<file path="config.mk">
export PLATFORM = ihp-sg13g2
export DESIGN_NAME = cacheline_adapter
export DESIGN_NICKNAME = d
export VERILOG_FILES = /design/src/rtl/cacheline_adapter_pkg.sv /design/src/rtl/cacheline_adapter.sv
export SDC_FILE = /design/constraint.sdc
export NUM_CORES = 1
export LEC_CHECK = 0
export ABC_AREA = 1
export ABC_CLOCK_PERIOD_IN_PS = 1830
export BUFFER_PORTS_ARGS = -buffer_cell sg13g2_buf_2
export CAP_MARGIN = 0
export CORE_MARGIN = 20
export CORE_UTILIZATION = 25
export CTS_CLUSTER_DIAMETER = 50
export DETAILED_ROUTE_END_ITERATION = 6
export PLACE_DENSITY = 0.44
export SETUP_SLACK_MARGIN = 0.15
export SLEW_MARGIN = 0
export SYNTH_ARGS = -nofsm -noshare
export SYNTH_HDL_FRONTEND = slang
export SYNTH_SLANG_ARGS = --single-unit
</file>
<file path="constraint.sdc">
create_clock -name clk -period 1.83 [get_ports clk]
set_input_delay 0.183 -clock clk [delete_from_list [all_inputs] [get_ports clk]]
set_output_delay 0.183 -clock clk [all_outputs]
set_load 0.05 [all_outputs]
</file>
<file path="src/rtl/cacheline_adapter_pkg.sv">
// Shared definitions for the cache-line to memory-burst adapter.
package cacheline_adapter_pkg;

    // Adapter control states.
    typedef enum logic [1:0] {
        IDLE        = 2'd0,
        READ_BURST  = 2'd1,
        WRITE_BURST = 2'd2,
        DONE        = 2'd3
    } adapter_state_e;

    // Default geometry: a 256-bit line moved as four 64-bit beats.
    localparam int LINE_W  = 256;
    localparam int BURST_W = 64;
    localparam int BEATS   = LINE_W / BURST_W;

endpackage

</file>
<file path="src/rtl/cacheline_adapter.sv">
// Cache-line adapter: assembles a line fill from memory beats and serialises
// a line writeback into memory beats. Beat 0 is the least significant slice.
module cacheline_adapter
    import cacheline_adapter_pkg::*;
#(
    parameter int LINE_W   = cacheline_adapter_pkg::LINE_W,
    parameter int BURST_W  = cacheline_adapter_pkg::BURST_W,
    parameter int ADDR_W   = 32,
    parameter int OFFSET_W = 5
) (
    input  logic              clk,
    input  logic              rst,
    input  logic [ADDR_W-1:0] line_address_i,
    input  logic              line_read_i,
    input  logic              line_write_i,
    input  logic [LINE_W-1:0] line_wdata_i,
    output logic [LINE_W-1:0] line_rdata_o,
    output logic              line_resp_o,
    output logic [ADDR_W-1:0] mem_address_o,
    output logic              mem_read_o,
    output logic              mem_write_o,
    output logic [BURST_W-1:0] mem_wdata_o,
    input  logic [BURST_W-1:0] mem_rdata_i,
    input  logic              mem_resp_i
);

    localparam int BEATS = LINE_W / BURST_W;
    localparam int CNT_W = $clog2(BEATS);
    localparam logic [CNT_W-1:0] LAST_BEAT = CNT_W'(BEATS - 1);

    adapter_state_e    state;
    logic [CNT_W-1:0]  beat_cnt;
    logic [LINE_W-1:0] line_buf;
    logic [ADDR_W-1:0] addr_q;
    logic              mem_read_q;
    logic              mem_write_q;
    logic              resp_q;

    // The line offset bits are dropped on purpose: bursts are always line aligned.
    logic addr_offset_unused;
    assign addr_offset_unused = ^line_address_i[OFFSET_W-1:0];

    assign line_rdata_o  = line_buf;
    assign line_resp_o   = resp_q;
    assign mem_address_o = addr_q;
    assign mem_read_o    = mem_read_q;
    assign mem_write_o   = mem_write_q;
    assign mem_wdata_o   = line_buf[beat_cnt*BURST_W +: BURST_W];

    // Control FSM, beat counter, line buffer and registered handshake outputs.
    always_ff @(posedge clk or negedge rst) begin
        if (!rst) begin
            state       <= IDLE;
            beat_cnt    <= '0;
            line_buf    <= '0;
            addr_q      <= '0;
            mem_read_q  <= 1'b0;
            mem_write_q <= 1'b0;
            resp_q      <= 1'b0;
        end else begin
            case (state)
                IDLE: begin
                    // Writeback wins when both requests arrive together.
                    if (line_write_i) begin
                        state       <= WRITE_BURST;
                        addr_q      <= {line_address_i[ADDR_W-1:OFFSET_W], {OFFSET_W{1'b0}}};
                        beat_cnt    <= '0;
                        line_buf    <= line_wdata_i;
                        mem_write_q <= 1'b1;
                    end else if (line_read_i) begin
                        state      <= READ_BURST;
                        addr_q     <= {line_address_i[ADDR_W-1:OFFSET_W], {OFFSET_W{1'b0}}};
                        beat_cnt   <= '0;
                        mem_read_q <= 1'b1;
                    end
                end
                READ_BURST: begin
                    if (mem_resp_i) begin
                        line_buf[beat_cnt*BURST_W +: BURST_W] <= mem_rdata_i;
                        beat_cnt <= beat_cnt + CNT_W'(1);
                        if (beat_cnt == LAST_BEAT) begin
                            state      <= DONE;
                            mem_read_q <= 1'b0;
                            resp_q     <= 1'b1;
                        end
                    end
                end
                WRITE_BURST: begin
                    if (mem_resp_i) begin
                        beat_cnt <= beat_cnt + CNT_W'(1);
                        if (beat_cnt == LAST_BEAT) begin
                            state       <= DONE;
                            mem_write_q <= 1'b0;
                            resp_q      <= 1'b1;
                        end
                    end
                end
                DONE: begin
                    state  <= IDLE;
                    resp_q <= 1'b0;
                end
                default: begin
                    state       <= IDLE;
                    mem_read_q  <= 1'b0;
                    mem_write_q <= 1'b0;
                    resp_q      <= 1'b0;
                end
            endcase
        end
    end

endmodule

</file>
* Word level (Yosys, flattened, before mapping)
Index checks and enable logic that the tools add are counted.
** Storage, ports and cells
- Register bits :: 295
- Bits of input ports :: 357
- Output and inout bits :: 355
- Word-level logic and storage cells :: 65
** Operators by class
- Add/subtract/negate cells :: 2
- Equal/unequal tests :: 14
- Shifts and indexed selects :: 3
- Mux-type cells :: 25
- Reduce and logical (&&, ||, !) cells :: 14
** Operators by type and width (number)
- two-way mux 256 bit :: 2
- case mux 256 bit (2 select lines) :: 1
- bitwise mux 256 bit :: 1
- variable shift 64 x 34 -> 256 bit, first input constant :: 1
- variable part select 256 x 9 -> 64 bit :: 1
- variable part select 64 x 34 -> 256 bit :: 1
- two-way mux 32 bit :: 2
- negator 8 -> 34 bit :: 1
- two-way mux 2 bit :: 7
- != test 2 bit, second input constant :: 7
- AND reduction 3 bit :: 4
- nonzero test 2 bit :: 5
- two-way mux 1 bit :: 7
- equality test 2 bit, second input constant :: 3
- case mux 1 bit (2 select lines) :: 3
- case mux 2 bit (3 select lines) :: 1
- AND reduction 5 bit :: 1
- != test 2 x 1 -> 1 bit, second input constant :: 2
- case mux 2 bit (2 select lines) :: 1
- AND reduction 4 bit :: 1
- != test 3 bit, second input constant :: 1
- adder 2 x 1 -> 2 bit, second input constant :: 1
- equality test 2 x 1 -> 1 bit, second input constant :: 1
- logical NOT 2 bit :: 1
- other kinds (2) :: 2

* Logic depth before layout (Yosys ltp)
Gate-level depths: netlist (run 1).
- Word-level depth :: 5
- Mapped depth :: 11

* Least setup slack after synthesis (run 1)
Ideal clock, no wire load.
- Path type :: register -> output
- From :: register beat_cnt[0]
- To :: output mem_wdata_o[62]
- Arrival :: 1074 ps
- Required time :: 1647 ps
- Setup slack :: 573 ps
- Cell stages (with the launch flop) :: 9
- Path buffers :: 4
- Cell sequence :: dfrbpq_1 buf_8 nand2_2 inv_4 buf_8 buf_8 buf_2 nand2_1 nand4_1
** On the way
- Cells in the longest elaborated chain, start to end :: 1
** Ends and longest elaborated chain
- start, declared :: line cacheline_adapter.sv:32 : logic [CNT_W-1:0] beat_cnt;
- start signal, assigned :: line cacheline_adapter.sv:80 : beat_cnt <= beat_cnt + CNT_W'(1);
- start signal, assigned :: line cacheline_adapter.sv:90 : beat_cnt <= beat_cnt + CNT_W'(1);
- variable part select 256 x 9 -> 64 bit :: line cacheline_adapter.sv:48 : assign mem_wdata_o = line_buf[beat_cnt*BURST_W +: BURST_W];
- end, declared :: line cacheline_adapter.sv:22 : output logic [BURST_W-1:0] mem_wdata_o,
Every way passes these cells.

* Worst setup path after layout (run 1)
- From :: register beat_cnt[1]
- To :: output mem_wdata_o[3]
The elaborated chain is that of the path after synthesis.

==> results.yml, run 1 <==
worst_setup_path:
  worstSetupPathType: "reg2out"
  crit_fanout: 6
  cp.required_ns: 1.65
  worstPathArrival_ns: 1.35
  ff2ff_setup_slack_ns: 0.31
  start_kind: "register"
  cp-end-kind: "output port"
logic_synthesis:
  synth_top_area_share_pct: 41.9
  syn_avg_cell_area_um2: 14.1
  synthMuxAreaShare_pct: 0
  synth_compound_area_share_pct: 5.04
  synth_comb_area_leader: "simple AND/OR/NAND/NOR gates"
  yosysWarnings: 1
  synth_common_cells: "1224 x nand2_1, 364 x nand2_2, 290 x dfrbpq_1, 127 x a22oi_1, 71 x nand3_1"
  yosysMostFrequentCell: "nand2_1"
  synth.area.top_cells: "dfrbpq_1 42%, nand2_1 26%, nand2_2 12%"
  synthFlopType: "dfrbpq_1"
  seq_area_frac_synth_pct: 41.9
  syn-cell-area_um2: 33900
  yosys.area_share.xor_xnor_pct: 0.0856
  synth_cells: 2407
  netlist-cell-type-count: 26
  synth-simple-area-share_pct: 42.6
  ys_ff_latch: 290
  yosys.area.top_type: "dfrbpq_1"
hold_path:
  hp-class: "in2reg"
cts:
  clk_latency_ns: 0.35
  cts-root-buf: "buf_16"
  cts_tree: "built"
  cts_buffers: 78
  clkTransAtPathRegs_ns: 0.02
  ctsHtreeMaxLevel: 4
  cts_sinks: 290
  clk_path_buf_depth: 3
pwr:
  pwr-share-clk_pct: 22.3
  irDropWorstVdd_uv: 43300
  combPwrFrac_pct: 46.2
  swShare_pct: 41.6
  leakage_nw: 5780
  powerDensity_nw_per_um2: 1000
  seq_power_share_pct: 31.5
  p_switching_w: 0.0192
  internal_power_w: 0.0270
final_layout:
  drive_above_1_share_pct: 40.1
  ff_latch_area_um2: 14200
  num-fill-cells: 8965
  nNetsFinal: 3792
  areaGrowthSynthToFinish_pct: 36.3
  n_antenna_cell: 0
  multi_input_area_um2: 16200
timing:
  fmax_mhz: 654
  fin_crit_sh_pct: 83.6
  setup_viol_count_final: 0
  rsz0062_at_grt: "true"
  whs_ns: 0.108
  finClkSkew_ns: 0.0227
  relSlewSlack_pct: 85.1
  tns_ns: 0
  hold_viol: 0
  worst_pin_slew_ns: 0.374
  finalMaxSlewViolations: 0
  period_needed_ns: 1.53
  drv_fanout: 1
floorplanning:
  pin_count: 712
  initial_core_util_pct: 25.4
  die_w_um: 408
  die-height_um: 408
  core_area_um2: 134000
  rows: 96
  dieArea_um2: 167000
  tap_cells: 0
grt:
  grt_usage_pct: 9.04
  grt_max_degree: 17
  grt_pass1_vias: 20000
  grt_overflow: 0
  grt_first_pass_wirelength_um: 166000
  antenna_found_initial: 0
detailed_routing:
  routed_wl_um: 119000
  first_pass_iters: 5
  first_iter_violations: 734
  metal3_length_um: 57000
  ant_nets: 0
  vias: 18400
  via_per_inst: 5.30
  wl_per_cell_um: 34.1
  drc_errors: 0
  wl_metal2_um: 60500
  routed-wl-metal4_um: 1110
outcome:
  status: "finished with violations"
  failed_checks: "fanout limit"
placed_design:
  io_buffers: 701
  place.gp.congestion: 0.613
  dpl.hpwl_um: 99500
flow_run:
  drv_cap: 0
[layer usage]
layer   track usage [%]  part of all wire [%]
Metal2             20.7                    51
Metal3             15.9                    48
Metal4          0.00251                  0.94
Metal5                0                 0.057
[final cells by class]
cell class	instances	area share, %
clock buffers	98	9.19
flip-flops and latches	290	30.7
clock inverters	25	0.385
multi-input cells	1903	35.1
inverters	37	0.475
tie cells	5	0.0785
repair buffers	1120	24.1
[layout by cell type (no fill, tap or decap)]
master	synthesis	routed
nand2_1	1224	1221
buf_2	60	733
nand2_2	364	367
dfrbpq_1	290	288
buf_1	14	224
a22oi_1	127	127
buf_16	23	90
nand3_1	71	71
buf_4	29	65
nor2b_2	64	64
dlygate4sd3_1	0	59
inv_1	35	47
buf_8	50	47
o21ai_1	31	31
inv_2	0	8
inv_4	1	6
nor2_1	6	5
tielo	1	5
nor2_2	3	4
a21oi_2	3	3
nand2b_2	3	3
nor3_1	2	2
dfrbpq_2	0	2
nand4_1	1	1
inv_8	1	1
xor2_1	1	1
nand3b_1	1	1
xnor2_1	1	1
a21oi_1	1	1
[metrics by stage]
step | total power (W) | utilization (%) | cells | area, um^2 | worst slack (ns)
CTS | 0.0461 | 33.8 | 3439 | 45200 | 0.130
global placement | 0.0353 | 30.0 | 3282 | 40100 | 0.117
floorplan | 0.0293 | - | 2411 | 34000 | 0.573
detailed placement | 0.0353 | 30.0 | 3282 | 40100 | 0.117
finish | 0.0463 | 34.6 | 3478 | 46200 | 0.300
global route | 0.0488 | 34.6 | 3478 | 46200 | 0.109
[worst max-delay path, stage by stage (launching register included)]
cell and delay [ns]:
dfrbpq_2 0.21, inv_1 0.05, nor2_2 0.09, buf_4 0.14, buf_2 0.12, buf_4 0.13
a22oi_1 0.06, nand2_1 0.05, buf_2 0.15
[timing repair]
action	CTS	global route
endpoints found under the setup margin	66	79
hold endpoints to repair	27	32
hold buffers	27	32
pin swaps	2	3
resized for setup	53	80
setup buffers	7	7
[worst paths after layout]
check	cells past startpoint	to	from
max	8	mem_wdata_o[3]	beat_cnt[1]
min	5	line_rdata_o[41]	line_wdata_i[41]
max reg2reg	6	line_rdata_o[102]	state[0]
min reg2reg	2	mem_address_o[20]	mem_address_o[20]
max in group asynchronous	3	line_rdata_o[31]	rst
min in group asynchronous	2	line_rdata_o[1]	rst
[state kept, by name, indices dropped and copies added (netlist names)]
signal         cells
mem_read_o         1
mem_write_o        1
mem_address_o     27
line_rdata_o     256
beat_cnt           2
line_resp_o        1
state              2
[power groups by stage]
stage                     Clock [W]  Sequential (W)  Combinational, W
after floorplan                   0          0.0180            0.0113
after global placement            0          0.0147            0.0207
after detailed placement          0          0.0146            0.0207
after CTS                    0.0104          0.0146            0.0211
after global routing         0.0107          0.0149            0.0232
final                        0.0103          0.0146            0.0214
[cells by family (layout without fill, tap and decap cells)]
group,count (synthesis),in the layout
other,1,5
DFF,290,290
and+or+nand+nor,1739,1739
xor gates and xnor gates,2,2
buffers and inverters,213,1280
AOI/OAI and AO/OA,162,162
(Power assumes the default switching activity.)
==> run 2: changes to the inputs <==
--- a/config.mk
+++ b/config.mk
@@ -5,15 +5,15 @@
 export SDC_FILE = /design/constraint.sdc
 export NUM_CORES = 1
 export LEC_CHECK = 0
-export ABC_AREA = 1
-export ABC_CLOCK_PERIOD_IN_PS = 1830
+export ABC_AREA = 0
+export ABC_CLOCK_PERIOD_IN_PS = 1570
 export BUFFER_PORTS_ARGS = -buffer_cell sg13g2_buf_2
 export CAP_MARGIN = 0
 export CORE_MARGIN = 20
 export CORE_UTILIZATION = 25
 export CTS_CLUSTER_DIAMETER = 50
 export DETAILED_ROUTE_END_ITERATION = 6
-export PLACE_DENSITY = 0.44
+export PLACE_DENSITY = 0.45
 export SETUP_SLACK_MARGIN = 0.15
 export SLEW_MARGIN = 0
 export SYNTH_ARGS = -nofsm -noshare
==> constraint.sdc (replaced) <==
create_clock -name clk -period 1.57 [get_ports clk]
set_input_delay 0.157 -clock clk [delete_from_list [all_inputs] [get_ports clk]]
set_output_delay 0.157 -clock clk [all_outputs]
set_load 0.05 [all_outputs]
==> run 2 against run 1 <==
The run still ends with fanout limit unresolved; highest routed layer is now Metal4; register-to-register slack got worse by 0.10 ns; critical endpoint is now line_rdata_o[135]; sequential power increased by 20%; largest cell class is now registers; utilization increased by 2.7 points; combinational power increased by 8%; first-iteration DRC count decreased by 8.2%; clock power increased by 18%; sequential share of layout area increased by 3.4 points; power increased by 14%; routed wire length decreased by 13%; design area decreased by 10%.
==> results.yml, run 2 <==
outcome:
  status: "finished with violations"
  failed_checks: "fanout limit"
pwr:
  powerDensity_nw_per_um2: 1270
  seq_power_share_pct: 33.1
  total_power_w: 0.0528
  swShare_pct: 37.6
  combPwrFrac_pct: 43.8
  pwr-share-clk_pct: 23.1
  p_switching_w: 0.0198
  irDropWorstVdd_uv: 44800
  leakage_nw: 4740
  internal_power_w: 0.0330
cts:
  clk_latency_ns: 0.32
  cts-root-buf: "buf_16"
  cts_tree: "built"
  cts_buffers: 79
  clkTransAtPathRegs_ns: 0.02
  ctsHtreeMaxLevel: 4
  clk_path_buf_depth: 3
  cts_sinks: 290
worst_setup_path:
  cp-end-kind: "register"
  worstPathArrival_ns: 1.56
  slowest_stage: "dfrbpq_2"
  crit_buf_inv: 3
  start_kind: "register"
  critPathMaxStageDelay_ns: 0.24
  worstSetupPathType: "reg2reg"
  cp.required_ns: 1.77
  crit_fanout: 7
  path_cells: "buf_1 > nor2b_2 > nand3_1 > a21oi_2 > buf_8 > buf_2 > mux2_1"
  path_delay_family: "buffers and inverters"
detailed_routing:
  drc_errors: 0
  first_pass_iters: 5
  first_iter_violations: 674
  wl_per_cell_um: 42.8
  via_per_inst: 6.00
  vias: 14500
  ant_nets: 0
  routed_wl_um: 104000
logic_synthesis:
  synthFlopType: "dfrbpq_1"
  yosysWarnings: 1
  synth.area.top_cells: "dfrbpq_1 50%, mux2_1 14%, mux4_1 8.6%"
  synth_common_cells: "290 x dfrbpq_1, 219 x mux2_1, 197 x nand2_1, 195 x o21ai_1, 69 x nor2_1"
  synth_top_area_share_pct: 50.4
  ys_ff_latch: 290
  seq_area_frac_synth_pct: 50.4
  yosys.area.top_type: "dfrbpq_1"
  syn-cell-area_um2: 28200
  yosysMostFrequentCell: "dfrbpq_1"
  syn_avg_cell_area_um2: 20.5
  netlist-cell-type-count: 30
  synth_cells: 1379
final_layout:
  areaGrowthSynthToFinish_pct: 47.6
  nNetsFinal: 2734
  final_common_cell: "buf_2"
  drive_above_1_share_pct: 39.2
  n_antenna_cell: 0
  largest_reg_flops: 256
  final_cell_mix: "706 x buf_2, 287 x dfrbpq_1, 219 x mux2_1"
  final-instance-count-excl-fill: 2420
timing:
  worst_pin_slew_ns: 0.291
  finClkSkew_ns: 0.00850
  fmax_mhz: 735
  tns_ns: 0
  rsz0062_at_grt: "true"
  setup_viol_count_final: 0
  relSlewSlack_pct: 88.4
  finalMaxSlewViolations: 0
  whs_ns: 0.0601
  period_needed_ns: 1.36
  drv_fanout: 1
  hold_viol: 0
  fin_crit_sh_pct: 86.6
grt:
  grt_pass1_vias: 15700
  grt_max_degree: 17
  grt_first_pass_wirelength_um: 143000
  metal4_usage_pct: 0.0800
  metal3_usage_pct: 16.9
  grt_overflow: 0
  grt_usage_pct: 9.31
  grt.busiest_layer: "Metal2"
  antenna_found_initial: 0
  use_metal2_pct: 20.6
floorplanning:
  dieArea_um2: 141000
  initial_core_util_pct: 25.3
  die-height_um: 376
  core_area_um2: 112000
  tap_cells: 0
  pin_count: 712
  rows: 88
  die_w_um: 376
placed_design:
  io_buffers: 701
  place.detailed.instances: 2221
  dpl.hpwl_um: 85300
  place.gp.congestion: 0.650
flow_run:
  drv_cap: 0
hold_path:
  hp-class: "in2reg"
run 2: cell count changes in the layout (fill, tap and decap cells not counted), sizes merged, moves of 59 or more:
cell / delta
nand2: -1391
mux2: +219
o21ai: +164
buf: -91
a21oi: +67
nand3: -66
mux4: +64
a22oi: -62
nor2: +61
nor2b: -59
run 2: tightest hold or removal path: stages:
cell and delay (ns):
buf_2 0.06, a22oi_1 0.06, a21oi_1 0.07
run 2: cell type report:
class | count | area, um^2
sequential | 290 | 14200
clock inverter | 21 | 163
timing repair buffer | 1032 | 10800
inverter | 67 | 367
clock buffer | 103 | 4350
multi-input combinational | 902 | 11700
fill | 6997 | 70000
tie | 5 | 36.3
run 2: stage by stage:
step           util (%)  cell area, um^2  worst slack (ns)
6_report           37.3            41600             0.210
5_1_grt            37.3            41600             0.113
4_1_cts            36.9            41100             0.121
3_3_place_gp       31.4            35000             0.136
3_5_place_dp       31.4            35000             0.117
2_1_floorplan         -            28200             0.397
run 2: timing repair:
item | in CTS | in global routing
gates resized for setup | 85 | 60
setup endpoints to repair | 77 | 172
pin swaps | 0 | 1
setup buffers | 3 | 5
hold endpoints to repair | 49 | 0
hold buffers | 67 | 0
run 2: cell families after synthesis:
group,Yosys count,share of synthesized area (%)
buf+inv,186,8.07
compound gates,331,11.1
simple gates,286,7.59
xor+xnor,2,0.103
flops,290,50.4
other cells,1,0.0257
mux,283,22.7
run 2: final timing paths:
| check | from | end | slack (ns) | cells past startpoint |
|---|---|---|---|---|
| max in group asynchronous | rst | line_rdata_o[158] | 0.89 | 4 |
| setup / recovery | beat_cnt[1] | line_rdata_o[135] | 0.21 | 7 |
| hold / removal | mem_rdata_i[43] | line_rdata_o[235] | 0.06 | 3 |
| setup reg to reg | beat_cnt[1] | line_rdata_o[135] | 0.21 | 7 |
| min in group asynchronous | rst | mem_address_o[24] | 0.27 | 2 |
| hold reg to reg | mem_write_o | mem_write_o | 0.30 | 2 |
run 2: routing by layer:
layer	part of all wire [%]	wire, um
Metal2	49	50600
Metal3	50	51700
Metal4	1.3	1330
Metal5	0	0
run 2: power groups by stage:
stage | Combinational, W | Sequential (W) | Clock, W
2_1_floorplan | 0.00993 | 0.0222 | 0
3_3_place_gp | 0.0218 | 0.0175 | 0
3_5_place_dp | 0.0219 | 0.0175 | 0
4_1_cts | 0.0227 | 0.0175 | 0.0123
5_1_grt | 0.0243 | 0.0179 | 0.0126
6_report | 0.0232 | 0.0175 | 0.0122
